$ cat src/rtl/uart_tx.sv
// uart_tx: serial transmitter with configurable bit period, optional parity and 1 or 2 stop bits
module uart_tx #(
  parameter int DATA_W = 8,
  parameter int STOP_BITS = 1
) (
  input  logic              clk,
  input  logic              rst,
  input  logic [DATA_W-1:0] data_in,
  input  logic              start,
  input  logic [12:0]       bit_period,
  input  logic              parity_en,
  input  logic              parity_odd,
  output logic              tx,
  output logic              busy,
  output logic              done
);
  typedef enum logic [2:0] {IDLE, START, DATA, PARITY, STOP} state_t;
  state_t state, state_n;
  logic [12:0] timer, per;
  logic [2:0] idx;
  logic [DATA_W-1:0] data;
  logic par_en, par_odd, last, accept;
  always_comb begin
    accept = state == IDLE && start;
    last = timer == per - 13'd1;
    state_n = state;
    case (state)
      IDLE:    state_n = start ? START : IDLE;
      START:   state_n = last ? DATA : START;
      DATA:    state_n = (last && idx == 3'(DATA_W - 1)) ? (par_en ? PARITY : STOP) : DATA;
      PARITY:  state_n = last ? STOP : PARITY;
      STOP:    state_n = (last && idx == 3'(STOP_BITS - 1)) ? IDLE : STOP;
      default: state_n = IDLE;
    endcase
    tx = state == START  ? 1'b0 :
         state == DATA   ? data[idx] :
         state == PARITY ? ^data ^ par_odd : 1'b1;
    busy = state != IDLE;
    done = state == STOP && last && idx == 3'(STOP_BITS - 1);
  end
  always_ff @(posedge clk) begin
    if (rst) begin
      state <= IDLE;
      timer <= '0;
      idx <= '0;
      data <= '0;
      per <= '0;
      par_en <= 1'b0;
      par_odd <= 1'b0;
    end else begin
      state <= state_n;
      if (accept) begin
        data <= data_in;
        per <= bit_period == 13'd0 ? 13'd1 : bit_period;
        par_en <= parity_en;
        par_odd <= parity_odd;
        timer <= '0;
        idx <= '0;
      end else if (state != IDLE) begin
        // idx counts data bits in DATA and stop bits in STOP; restart on every state change
        timer <= last ? 13'd0 : timer + 13'd1;
        if (last) idx <= state_n != state ? 3'd0 : idx + 3'd1;
      end
    end
  end
endmodule

$ cat config.mk
export PLATFORM = asap7
export DESIGN_NAME = uart_tx
export DESIGN_NICKNAME = d
export VERILOG_FILES = /design/src/rtl/uart_tx.sv
export SDC_FILE = /design/constraint.sdc
export NUM_CORES = 1
export LEC_CHECK = 0
export BUFFER_PORTS_ARGS = -buffer_cell BUFx2_ASAP7_75t_R
export CAP_MARGIN = 20
export CELL_PAD_IN_SITES_DETAIL_PLACEMENT = 1
export CELL_PAD_IN_SITES_GLOBAL_PLACEMENT = 1
export CORE_MARGIN = 0.5
export CORE_UTILIZATION = 50
export CORNER = WC
export DETAILED_ROUTE_END_ITERATION = 7
export PLACE_DENSITY_LB_ADDON = 0.08
export SLEW_MARGIN = 20
export SYNTH_ARGS = -nofsm -noshare
export SYNTH_HDL_FRONTEND = slang
export SYNTH_SLANG_ARGS = --single-unit
export TNS_END_PERCENT = 30
$ cat constraint.sdc
# times in ps, capacitances in fF
create_clock -name clk -period 1130 [get_ports clk]
set_clock_uncertainty 15 [all_clocks]
set_input_delay 226 -clock clk [delete_from_list [all_inputs] [get_ports clk]]
set_output_delay 226 -clock clk [all_outputs]
set_load 3 [all_outputs]
==> Word-level counts from Yosys, hierarchy flattened <==
Index checks and enable logic that the tools add are counted.
{ "totals": {"register_bits": 42} }
{ "op_classes": {"add_sub_neg": 3, "n_lt_le_gt_ge": 1, "eq_ne": 7, "n_mux": 15, "bitwise": 1, "reduce_logical": 12} }
{ "ops": {"columns": ["op", "count"], "rows": [
  ["$mux W13", 2],
  ["$mux W3", 5],
  ["$pmux W3 S5", 1],
  ["$add A13 B1 Y13 const B", 1],
  ["$eq A13 B13 Y1", 1],
  ["$logic_not A13 Y1", 1],
  ["$sub A13 B1 Y13 const B", 1],
  ["$reduce_xor A8 Y1", 1],
  ["$eq A3 B2 Y1 const B", 2],
  ["$eq A3 B3 Y1 const B", 2],
  ["$logic_not A3 Y1", 2],
  ["$logic_and A1 B1 Y1", 5],
  ["$mux W1", 5],
  ["$lt A3 B4 Y1 const B", 1],
  ["$add A3 B1 Y3 const B", 1],
  ["$bmux W1 S3", 1],
  ["$eq A3 B1 Y1 const B", 1],
  ["$ne A3 B3 Y1", 1],
  ["$reduce_bool A3 Y1", 1],
  ["$mux W2", 1],
  ["$reduce_and A2 Y1", 1],
  ["$reduce_or A2 Y1", 1],
  ["$xor A1 B1 Y1", 1]
]} }

==> Longest topological paths before layout <==
Gate-level depths: netlist (run 1).
{ "depth": {"ltp_word": 7, "mapped_depth": 10, "ltp_nobuf": 8} }

==> Worst setup path before layout (run 1) <==
OpenSTA, ideal clock, no wires.
{ "synth_path": {"kind": "flip-flop to output port", "start": "register per[1]", "end": "output port done", "t_arrival_ps": 489.5, "slack_ps": 399.5, "path_stages_with_launch": 9, "n_path_buf": 1, "cell_sequence": "DFFHQNx1 > AND4x1 > BUFx2 > AND4x1 > XNOR2x2 > OR4x1 > OR4x1 > NOR2x1 > AND2x2"} }
{ "synth_between": {"elab_chain_cells": 4} }
{ "synth_rtl": {"columns": ["item", "line_no", "text"], "rows": [
  ["from (decl)", "19", "logic [12:0] timer, per;"],
  ["from (signal assigned)", "54", "per <= bit_period == 13'd0 ? 13'd1 : bit_period;"],
  ["$sub A13 B1 Y13", "25", "last = timer == per - 13'd1;"],
  ["$eq A13 B13 Y1", "25", null],
  ["$logic_and A1 B1 Y1 (2 in a row)", "39", "done = state == STOP && last && idx == 3'(STOP_BITS - 1);"],
  ["to (decl)", "15", "output logic done"]
]} }
No other way between the ends.

==> Final worst setup path (run 1) <==
Ends and elaborated chain as after synthesis.

==> results of run 1 <==
flip-flops by register name, summed over array words and instances, names as in the netlist:
register,cells
state,3
par_en,1
idx,3
per,13
timer,13
par_odd,1
data,8
cell type report:
type / instances / area, µm²
fill: 531 / 32.37
multi-input combinational: 198 / 21.45
sequential: 42 / 12.25
timing repair buffer: 30 / 2.187
tap: 62 / 1.808
inverter: 28 / 1.225
clock buffer: 7 / 0.5103
clock inverter: 1 / 0.07290
through the flow:
step | instances | setup slack (ps)
after floorplan | 302 | 399.5
after global placement | 360 | 359.6
after detailed placement | 360 | 352.1
after CTS | 368 | 248.6
after global routing | 368 | 225.0
final | 368 | 247.4
critical path: stages, from the launching register on:
cell      delay (ps)
DFFHQNx1         124
AND4x1           101
AND4x1            61
XNOR2x2           55
OR4x1             75
OR4x1             64
NOR2x1            17
AND2x2            29
BUFx2             33
routing by layer:
layer	up-vias	GRT usage, %	part of all wire [%]
M7	-	0	0
M6	0	0	0
M5	0	2.030	1.8
M4	21	2.181	6.1
M3	86	18.93	48
M2	1388	24.13	44
M1	1047	-	-
worst max-delay path by stage:
| stage | slack, ps | depth (start not counted) | to |
|---|---|---|---|
| after floorplan | 399 | 8 | done |
| after global placement | 360 | 8 | done |
| after detailed placement | 352 | 8 | done |
| after CTS | 249 | 8 | done |
| after global routing | 225 | 8 | done |
| final | 247 | 8 | done |
cells by family after synthesis:
family          synth area share, %
simple gates                  27.36
compound gates                19.25
buf+inv                       9.938
flops                         32.74
xor+xnor                      10.72
cell usage in the layout, fill, tap and decap left out, drive strengths merged, types with 5 or more instances in the layout:
cell type	synthesis	final
OR4	13	13
DFFHQN	42	42
AO21	14	14
OR5	6	6
NOR2	9	9
OAI21	5	5
AND2	9	9
XNOR2	19	19
OR3	11	11
AND4	5	5
BUF	34	37
OA211	27	27
NAND2	31	31
INV	28	29
OA21	6	6
XOR2	6	6
AND3	16	16
AND5	6	6
power groups by stage:
| stage | Sequential [mW] | Combinational, mW | Clock [mW] |
|---|---|---|---|
| 4_1_cts | 0.0393 | 0.0211 | 0.0167 |
| 2_1_floorplan | 0.0404 | 0.0198 | 0 |
| 5_1_grt | 0.0395 | 0.0222 | 0.0175 |
| 3_5_place_dp | 0.0407 | 0.0211 | 0 |
| 6_report | 0.0393 | 0.0211 | 0.0163 |
| 3_3_place_gp | 0.0407 | 0.0209 | 0 |
==> flow_summary.ini, run 1 <==
[clock_network]
cts_tree = built
numCtsBuffers = 5
post_cts_resized = 0
cts_buffer_depth = 2
cts_setup_buffers = 0
clkSinkCount = 42
path_clk_slew_ps = 59
ctsHoldBuffers = 0
cts_max_level = 2
cts_root_buf = BUFx2
clock_latency_ps = 81

[drt]
wl_m3_um = 325
wl_m4_um = 41
drt-initial-drc-count = 107
vias = 2542
avgViaCountPerCell = 6.908
drt-pass1-iter-count = 3
m2_length_um = 294
drt-total-wl_um = 673
routedWlPerCell_um = 1.829
antenna_left = 0
drc_errors = 0

[die]
core_um2 = 71.86
pin_count = 29
fp.dieH_um = 9.650
die_area_um2 = 93.12
die_w_um = 9.650
placementRows = 31
initial_core_util_pct = 52.06

[synth]
seq_area_frac_synth_pct = 32.74
synth.top_cells.by_count = DFFHQNx1, BUFx2, NAND2x1, INVx1, OA211x2
ys_types = 26
synth_fp_nets = 328
synth-seq-cells = 42
syn_inst = 302
netlist.area_leader.share_pct = 32.74
ys.flop_type = DFFHQNx1
synth_area_leaders = DFFHQNx1, OA211x2, XNOR2x2
ys_async_sr_fraction_pct = 0
yosysTopAreaCell = DFFHQNx1
synth_most_common_cell = DFFHQNx1
syn_avg_cell_area_um2 = 0.1239
ys_warn_count = 1
mappedNetlistArea_um2 = 37.41

[setup_path]
endpoint_kind = output port
cp_max_fo = 9
worst-r2r-cell-count = 9
startpoint = per[1]
cp.arrival_ps = 642
regToRegStartpoint = state[0]
critPathRequiredTime_ps = 889
r2r-end = timer[12]
critPathLaunchType = register
critPathKind = reg2out
r2r_slack_ps = 425

[power]
leakagePower_nw = 440.8
p_int_uw = 53.54
swShare_pct = 29.55
switchingPower_uw = 22.64
peakVddDrop_mv = 0.5428
power_uw = 76.62
p_per_area_nw_per_um2 = 1940
p_seq_share_pct = 51.3
power_frac_comb_pct = 27.5
clock_power_share_pct = 21.2

[sta]
rsz0062_at_grt = no
slew_viol_final = 0
setup_viol = 0
hold_viol = 0
period_share_pct = 78.10
maxSlewHeadroom_pct = 27.85
fmax_mhz = 1133
tightest_slew_ps = 230.9
period_needed_ps = 882.6
finalSetupTns_ps = 0
whs_ps = 83.21

[placement]
port_buffers = 28
place_area_um2 = 38.91
dp_hpwl_um = 511.9
gp_congestion = 0.5330

[min_path]
hold_class = reg2reg
min_path_cells = 1
hold-path-endpoint = idx[2]
min_from = idx[2]

[finish]
layout-drive-gt1-share_pct = 35.62
antenna_cells = 0
utilization_pct = 54.96
num-nets-final = 331
area_delta_synth_final_pct = 5.574
final_cell_area_um2 = 39.50

[grt]
grt_usage_pct = 9.734
grt_pass1_wl_mm = 1.113
grt-ovfl-total = 0
grt_pass1_vias = 2449
grt_max_degree = 27

[run_status]
status = completed

[flow_run]
maxCapViolCount = 0
No activity file was read; power rests on OpenSTA's default activity.
==> run 2: changes to the inputs <==
--- a/config.mk
+++ b/config.mk
@@ -10,7 +10,7 @@
 export CELL_PAD_IN_SITES_DETAIL_PLACEMENT = 1
 export CELL_PAD_IN_SITES_GLOBAL_PLACEMENT = 1
 export CORE_MARGIN = 0.5
-export CORE_UTILIZATION = 50
+export CORE_UTILIZATION = 47
 export CORNER = WC
 export DETAILED_ROUTE_END_ITERATION = 7
 export PLACE_DENSITY_LB_ADDON = 0.08
==> constraint.sdc (replaced) <==
# times in ps, capacitances in fF
create_clock -name clk -period 890 [get_ports clk]
set_clock_uncertainty 15 [all_clocks]
set_input_delay 178 -clock clk [delete_from_list [all_inputs] [get_ports clk]]
set_output_delay 178 -clock clk [all_outputs]
set_load 3 [all_outputs]
==> run 2 against run 1 <==
Against the previous run:
- final cell count is 0.82% higher
- non-clock buffer count increased by 1
- register-to-register slack worse by 230 ps
- global-route usage decreased by 0.55 points
- sequential cell count is the same
- worst setup slack lost 200 ps
- count of clock-buffer cells in the layout decreased by 1
- total power up 29%
- first-iteration DRC count is 24% lower
- worst hold slack got worse by 0.96 ps
- critical path depth unchanged
- sequential share of layout area down 0.14 points
==> flow_summary.ini, run 2 (same netlist as run 1, synthesis figures left out) <==
[die]
initial_core_util_pct = 48.89
pin_count = 29
core_um2 = 76.52
fp.dieH_um = 9.921
die_area_um2 = 98.43
die_w_um = 9.921
placementRows = 32

[clock_network]
clock_latency_ps = 82
post_cts_resized = 0
cts_tree = built
ctsHoldBuffers = 0
clkSinkCount = 42
numCtsBuffers = 5
cts_max_level = 2
cts_buffer_depth = 2
cts_setup_buffers = 0
cts_root_buf = BUFx2
path_clk_slew_ps = 64

[flow_run]
maxCapViolCount = 0

[finish]
final_common_cell = DFFHQNx1
seqCellArea_um2 = 12.25
num-nets-final = 332
instances_no_fill = 371
nFillCells = 549
layout-drive-gt1-share_pct = 35.83
area_delta_synth_final_pct = 6.041
antenna_cells = 0
multiInputGateArea_um2 = 21.45
final_cell_mix = DFFHQNx1, BUFx2, NAND2x1
reg.largest.list = per x13, timer x13, data x8

[grt]
grt_usage_pct = 9.180
grt_pass1_wl_mm = 1.156
grt-ovfl-total = 0
grt_pass1_vias = 2501
grt_max_degree = 25

[run_status]
status = completed

[drt]
drt-total-wl_um = 702
m2_length_um = 309
routedWlPerCell_um = 1.892
vias = 2593
drc_errors = 0
wl_m4_um = 30
avgViaCountPerCell = 6.989
drt-initial-drc-count = 81
wl_m3_um = 343
antenna_left = 0
drt-pass1-iter-count = 4

[sta]
hold_viol = 0
slew_viol_final = 0
tightest_slew_ps = 207.3
maxSlewHeadroom_pct = 35.22
fin_ws_ps = 47.97
fmax_mhz = 1188
finalSetupTns_ps = 0
whs_ps = 82.25
setup_viol = 0
period_needed_ps = 842.0
rsz0062_at_grt = no
period_share_pct = 94.61

[power]
p_per_area_nw_per_um2 = 2485
peakVddDrop_mv = 0.7200
leakagePower_nw = 442.8
power_uw = 98.58

[setup_path]
worst-r2r-cell-count = 8
critPathRequiredTime_ps = 697
regToRegStartpoint = per[1]
critPathLaunchType = register
cp_max_fo = 9
r2r_slack_ps = 198
cp.arrival_ps = 649
r2r-end = timer[6]
startpoint = per[1]
cp-endpoint = done
endpoint_kind = output port
critPathKind = reg2out

[placement]
port_buffers = 28
gp_congestion = 0.5373
dp_slack_ps = 154.3
dp_hpwl_um = 539.7
dp_cells = 363

[min_path]
hold_class = reg2reg
min_from = idx[2]
[run 2: cell types whose count changed in the layout (fill, tap and decap cells not counted)]
cell and change:
INVx3 +1, BUFx2 -1, BUFx4f +1
[run 2: metrics by stage]
stage / cell area, µm² / utilization [%]
2_1_floorplan: 37.41 / -
3_3_place_gp: 39.05 / 51.03
3_5_place_dp: 39.05 / 51.03
4_1_cts: 39.67 / 51.85
5_1_grt: 39.67 / 51.85
6_report: 39.67 / 51.85
[run 2: worst min-delay path by stage]
stage | endpoint | slack, ps | depth (start not counted)
floorplan | idx[2] | 76 | 1
global placement | idx[2] | 81 | 1
detailed placement | idx[2] | 81 | 1
CTS | idx[2] | 82 | 1
global route | idx[2] | 89 | 1
finish | idx[2] | 82 | 1
[run 2: layout make-up]
class / instances / area share (%)
repair buffers: 31 / 5.696
clock inverters: 2 / 0.3675
well taps: 64 / 4.704
inverters: 28 / 3.087
multi-input cells: 198 / 54.06
clock buffers: 6 / 1.213
flip-flops and latches: 42 / 30.87
[run 2: critical path, cell delays in order (launching register included)]
cell      delay, ps
DFFHQNx1        125
AND4x1          103
AND4x1           62
XNOR2x2          56
OR4x1            75
OR4x1            65
NOR2x1           17
AND2x2           29
BUFx2            33
[run 2: power by group]
part	switching, mW	leakage [nW]	internal (mW)
registers	0.00305	113	0.0468
clock network	0.0149	8.72	0.00692
logic	0.0119	321	0.0146
total	0.0298	443	0.0683
[run 2: routing by layer]
metal	vias to the layer above	track usage, %	part of all wire (%)
M2	1428	22.25	44
M6	0	0	0
M5	0	2.023	2.4
M1	1049	-	-
M3	91	18.16	49
M7	-	0	0
M4	25	2.070	4.3
==> run 3: changes to the inputs <==
--- a/config.mk
+++ b/config.mk
@@ -13,6 +13,7 @@
 export CORE_UTILIZATION = 47
 export CORNER = WC
 export DETAILED_ROUTE_END_ITERATION = 7
+export MAX_ROUTING_LAYER = M5
 export PLACE_DENSITY_LB_ADDON = 0.08
 export SLEW_MARGIN = 20
 export SYNTH_ARGS = -nofsm -noshare
==> run 3 against run 2 <==
Against the previous run:
- count of clock-buffer cells in the layout stayed put
- sequential power hardly changed
- core utilization is the same
- register-to-register slack is essentially flat
- total power about the same
- critical path depth unchanged
- sequential share of layout area did not move
- via count barely moved
- non-clock buffer count did not move
- worst setup slack worse by 2.2 ps
- combinational power is essentially flat
- critical path type unchanged
- largest cell class unchanged
- highest routed layer unchanged
==> flow_summary.ini, run 3 (same netlist as run 1, synthesis figures left out) <==
[die]
initial_core_util_pct = 48.89
placementRows = 32
die_area_um2 = 98.43
core_um2 = 76.52
fp.dieH_um = 9.921
die_w_um = 9.921
pin_count = 29

[clock_network]
clkSinkCount = 42
path_clk_slew_ps = 63
cts_max_level = 2
numCtsBuffers = 5
cts_root_buf = BUFx2
cts_buffer_depth = 2
cts_setup_buffers = 0
cts_tree = built
clock_latency_ps = 83
post_cts_resized = 0
ctsHoldBuffers = 0

[drt]
wl_m3_um = 340
vias = 2592
drt-pass1-iter-count = 4
wl_m4_um = 24
avgViaCountPerCell = 6.987
drc_errors = 0
drt-total-wl_um = 707
antenna_left = 0
m2_length_um = 323
drt-initial-drc-count = 95
routedWlPerCell_um = 1.906

[placement]
dp_hpwl_um = 539.7
port_buffers = 28
gp_congestion = 0.5786

[finish]
layout-drive-gt1-share_pct = 35.83
nFillCells = 548
reg.largest.list = per x13, timer x13, data x8
final_cell_mix = DFFHQNx1, BUFx2, NAND2x1
seqCellArea_um2 = 12.25
area_delta_synth_final_pct = 6.041
num-nets-final = 332
utilization_pct = 51.85
antenna_cells = 0
multiInputGateArea_um2 = 21.45
final_common_cell = DFFHQNx1

[setup_path]
cp.arrival_ps = 651
critPathKind = reg2out
path_cells = AND4x1, AND4x1, XNOR2x2, OR4x1, OR4x1, NOR2x1, AND2x2, BUFx2
slowest_delay_ps = 124
crit_path_top_delay_cell = DFFHQNx1
endpoint_kind = output port
critPathRequiredTime_ps = 697
cp_max_fo = 9
critPathLaunchType = register

[power]
peakVddDrop_mv = 0.6463
p_per_area_nw_per_um2 = 2486
leakagePower_nw = 442.8

[grt]
grt_pass1_wl_mm = 1.150
grt-ovfl-total = 0
grt_pass1_vias = 2475
grt_usage_pct = 11.91
grt_max_degree = 25

[run_status]
status = completed

[sta]
finalSetupTns_ps = 0
slew_viol_final = 0
setup_viol = 0
whs_ps = 80.44
period_needed_ps = 844.2
hold_viol = 0
period_share_pct = 94.86
fmax_mhz = 1185
rsz0062_at_grt = no
maxSlewHeadroom_pct = 34.78
tightest_slew_ps = 208.7

[min_path]
hold_class = reg2reg

[flow_run]
maxCapViolCount = 0
-- run 3: cell counts in the layout (fill, tap and decap cells not counted) --
No cell type changed its count.
-- run 3: metrics by stage --
stage | power [mW] | instances | setup slack (ps) | instance area (µm²)
detailed placement | 0.07852 | 363 | 154.4 | 39.05
floorplan | 0.07632 | 302 | 207.5 | 37.41
finish | 0.09862 | 371 | 45.79 | 39.67
global placement | 0.07816 | 363 | 164.5 | 39.05
CTS | 0.09897 | 371 | 48.90 | 39.67
global route | 0.1018 | 371 | 26.08 | 39.67
-- run 3: area by class of cell --
| class | instances | share of cell area, % |
|---|---|---|
| multi-input combinational | 198 | 54.06 |
| clock inverter | 2 | 0.3675 |
| clock buffer | 6 | 1.213 |
| timing repair buffer | 31 | 5.696 |
| tap | 64 | 4.704 |
| inverter | 28 | 3.087 |
| sequential | 42 | 30.87 |
-- run 3: worst max-delay path: cells and delay by family (launching register included) --
| kind | cells | cell delay (ps) |
|---|---|---|
| DFF | 1 | 124 |
| buffers and inverters | 1 | 33 |
| xor gates and xnor gates | 1 | 56 |
| and+or+nand+nor | 6 | 353 |
-- run 3: per-layer routing --
metal	part of all wire [%]	global-route usage [%]	vias up
M3	48	17.72	80
M4	3.4	2.029	21
M2	46	22.42	1442
M7	0	-	-
M5	2.4	2.454	0
M1	-	-	1049
M6	0	-	0
-- run 3: final timing paths --
| kind | start | to | slack, ps | depth (start not counted) |
|---|---|---|---|---|
| max | per[1] | done | 46 | 8 |
| min reg2reg | idx[2] | idx[2] | 80 | 1 |
| min | idx[2] | idx[2] | 80 | 1 |
| max reg2reg | per[1] | timer[6] | 198 | 8 |
-- run 3: power by group --
group / leakage (nW) / total [mW] / internal (mW) / switching, mW
logic: 321 / 0.0269 / 0.0146 / 0.0119
registers: 113 / 0.0499 / 0.0468 / 0.00305
clock network: 8.72 / 0.0218 / 0.00692 / 0.0149
total: 443 / 0.0986 / 0.0683 / 0.0298
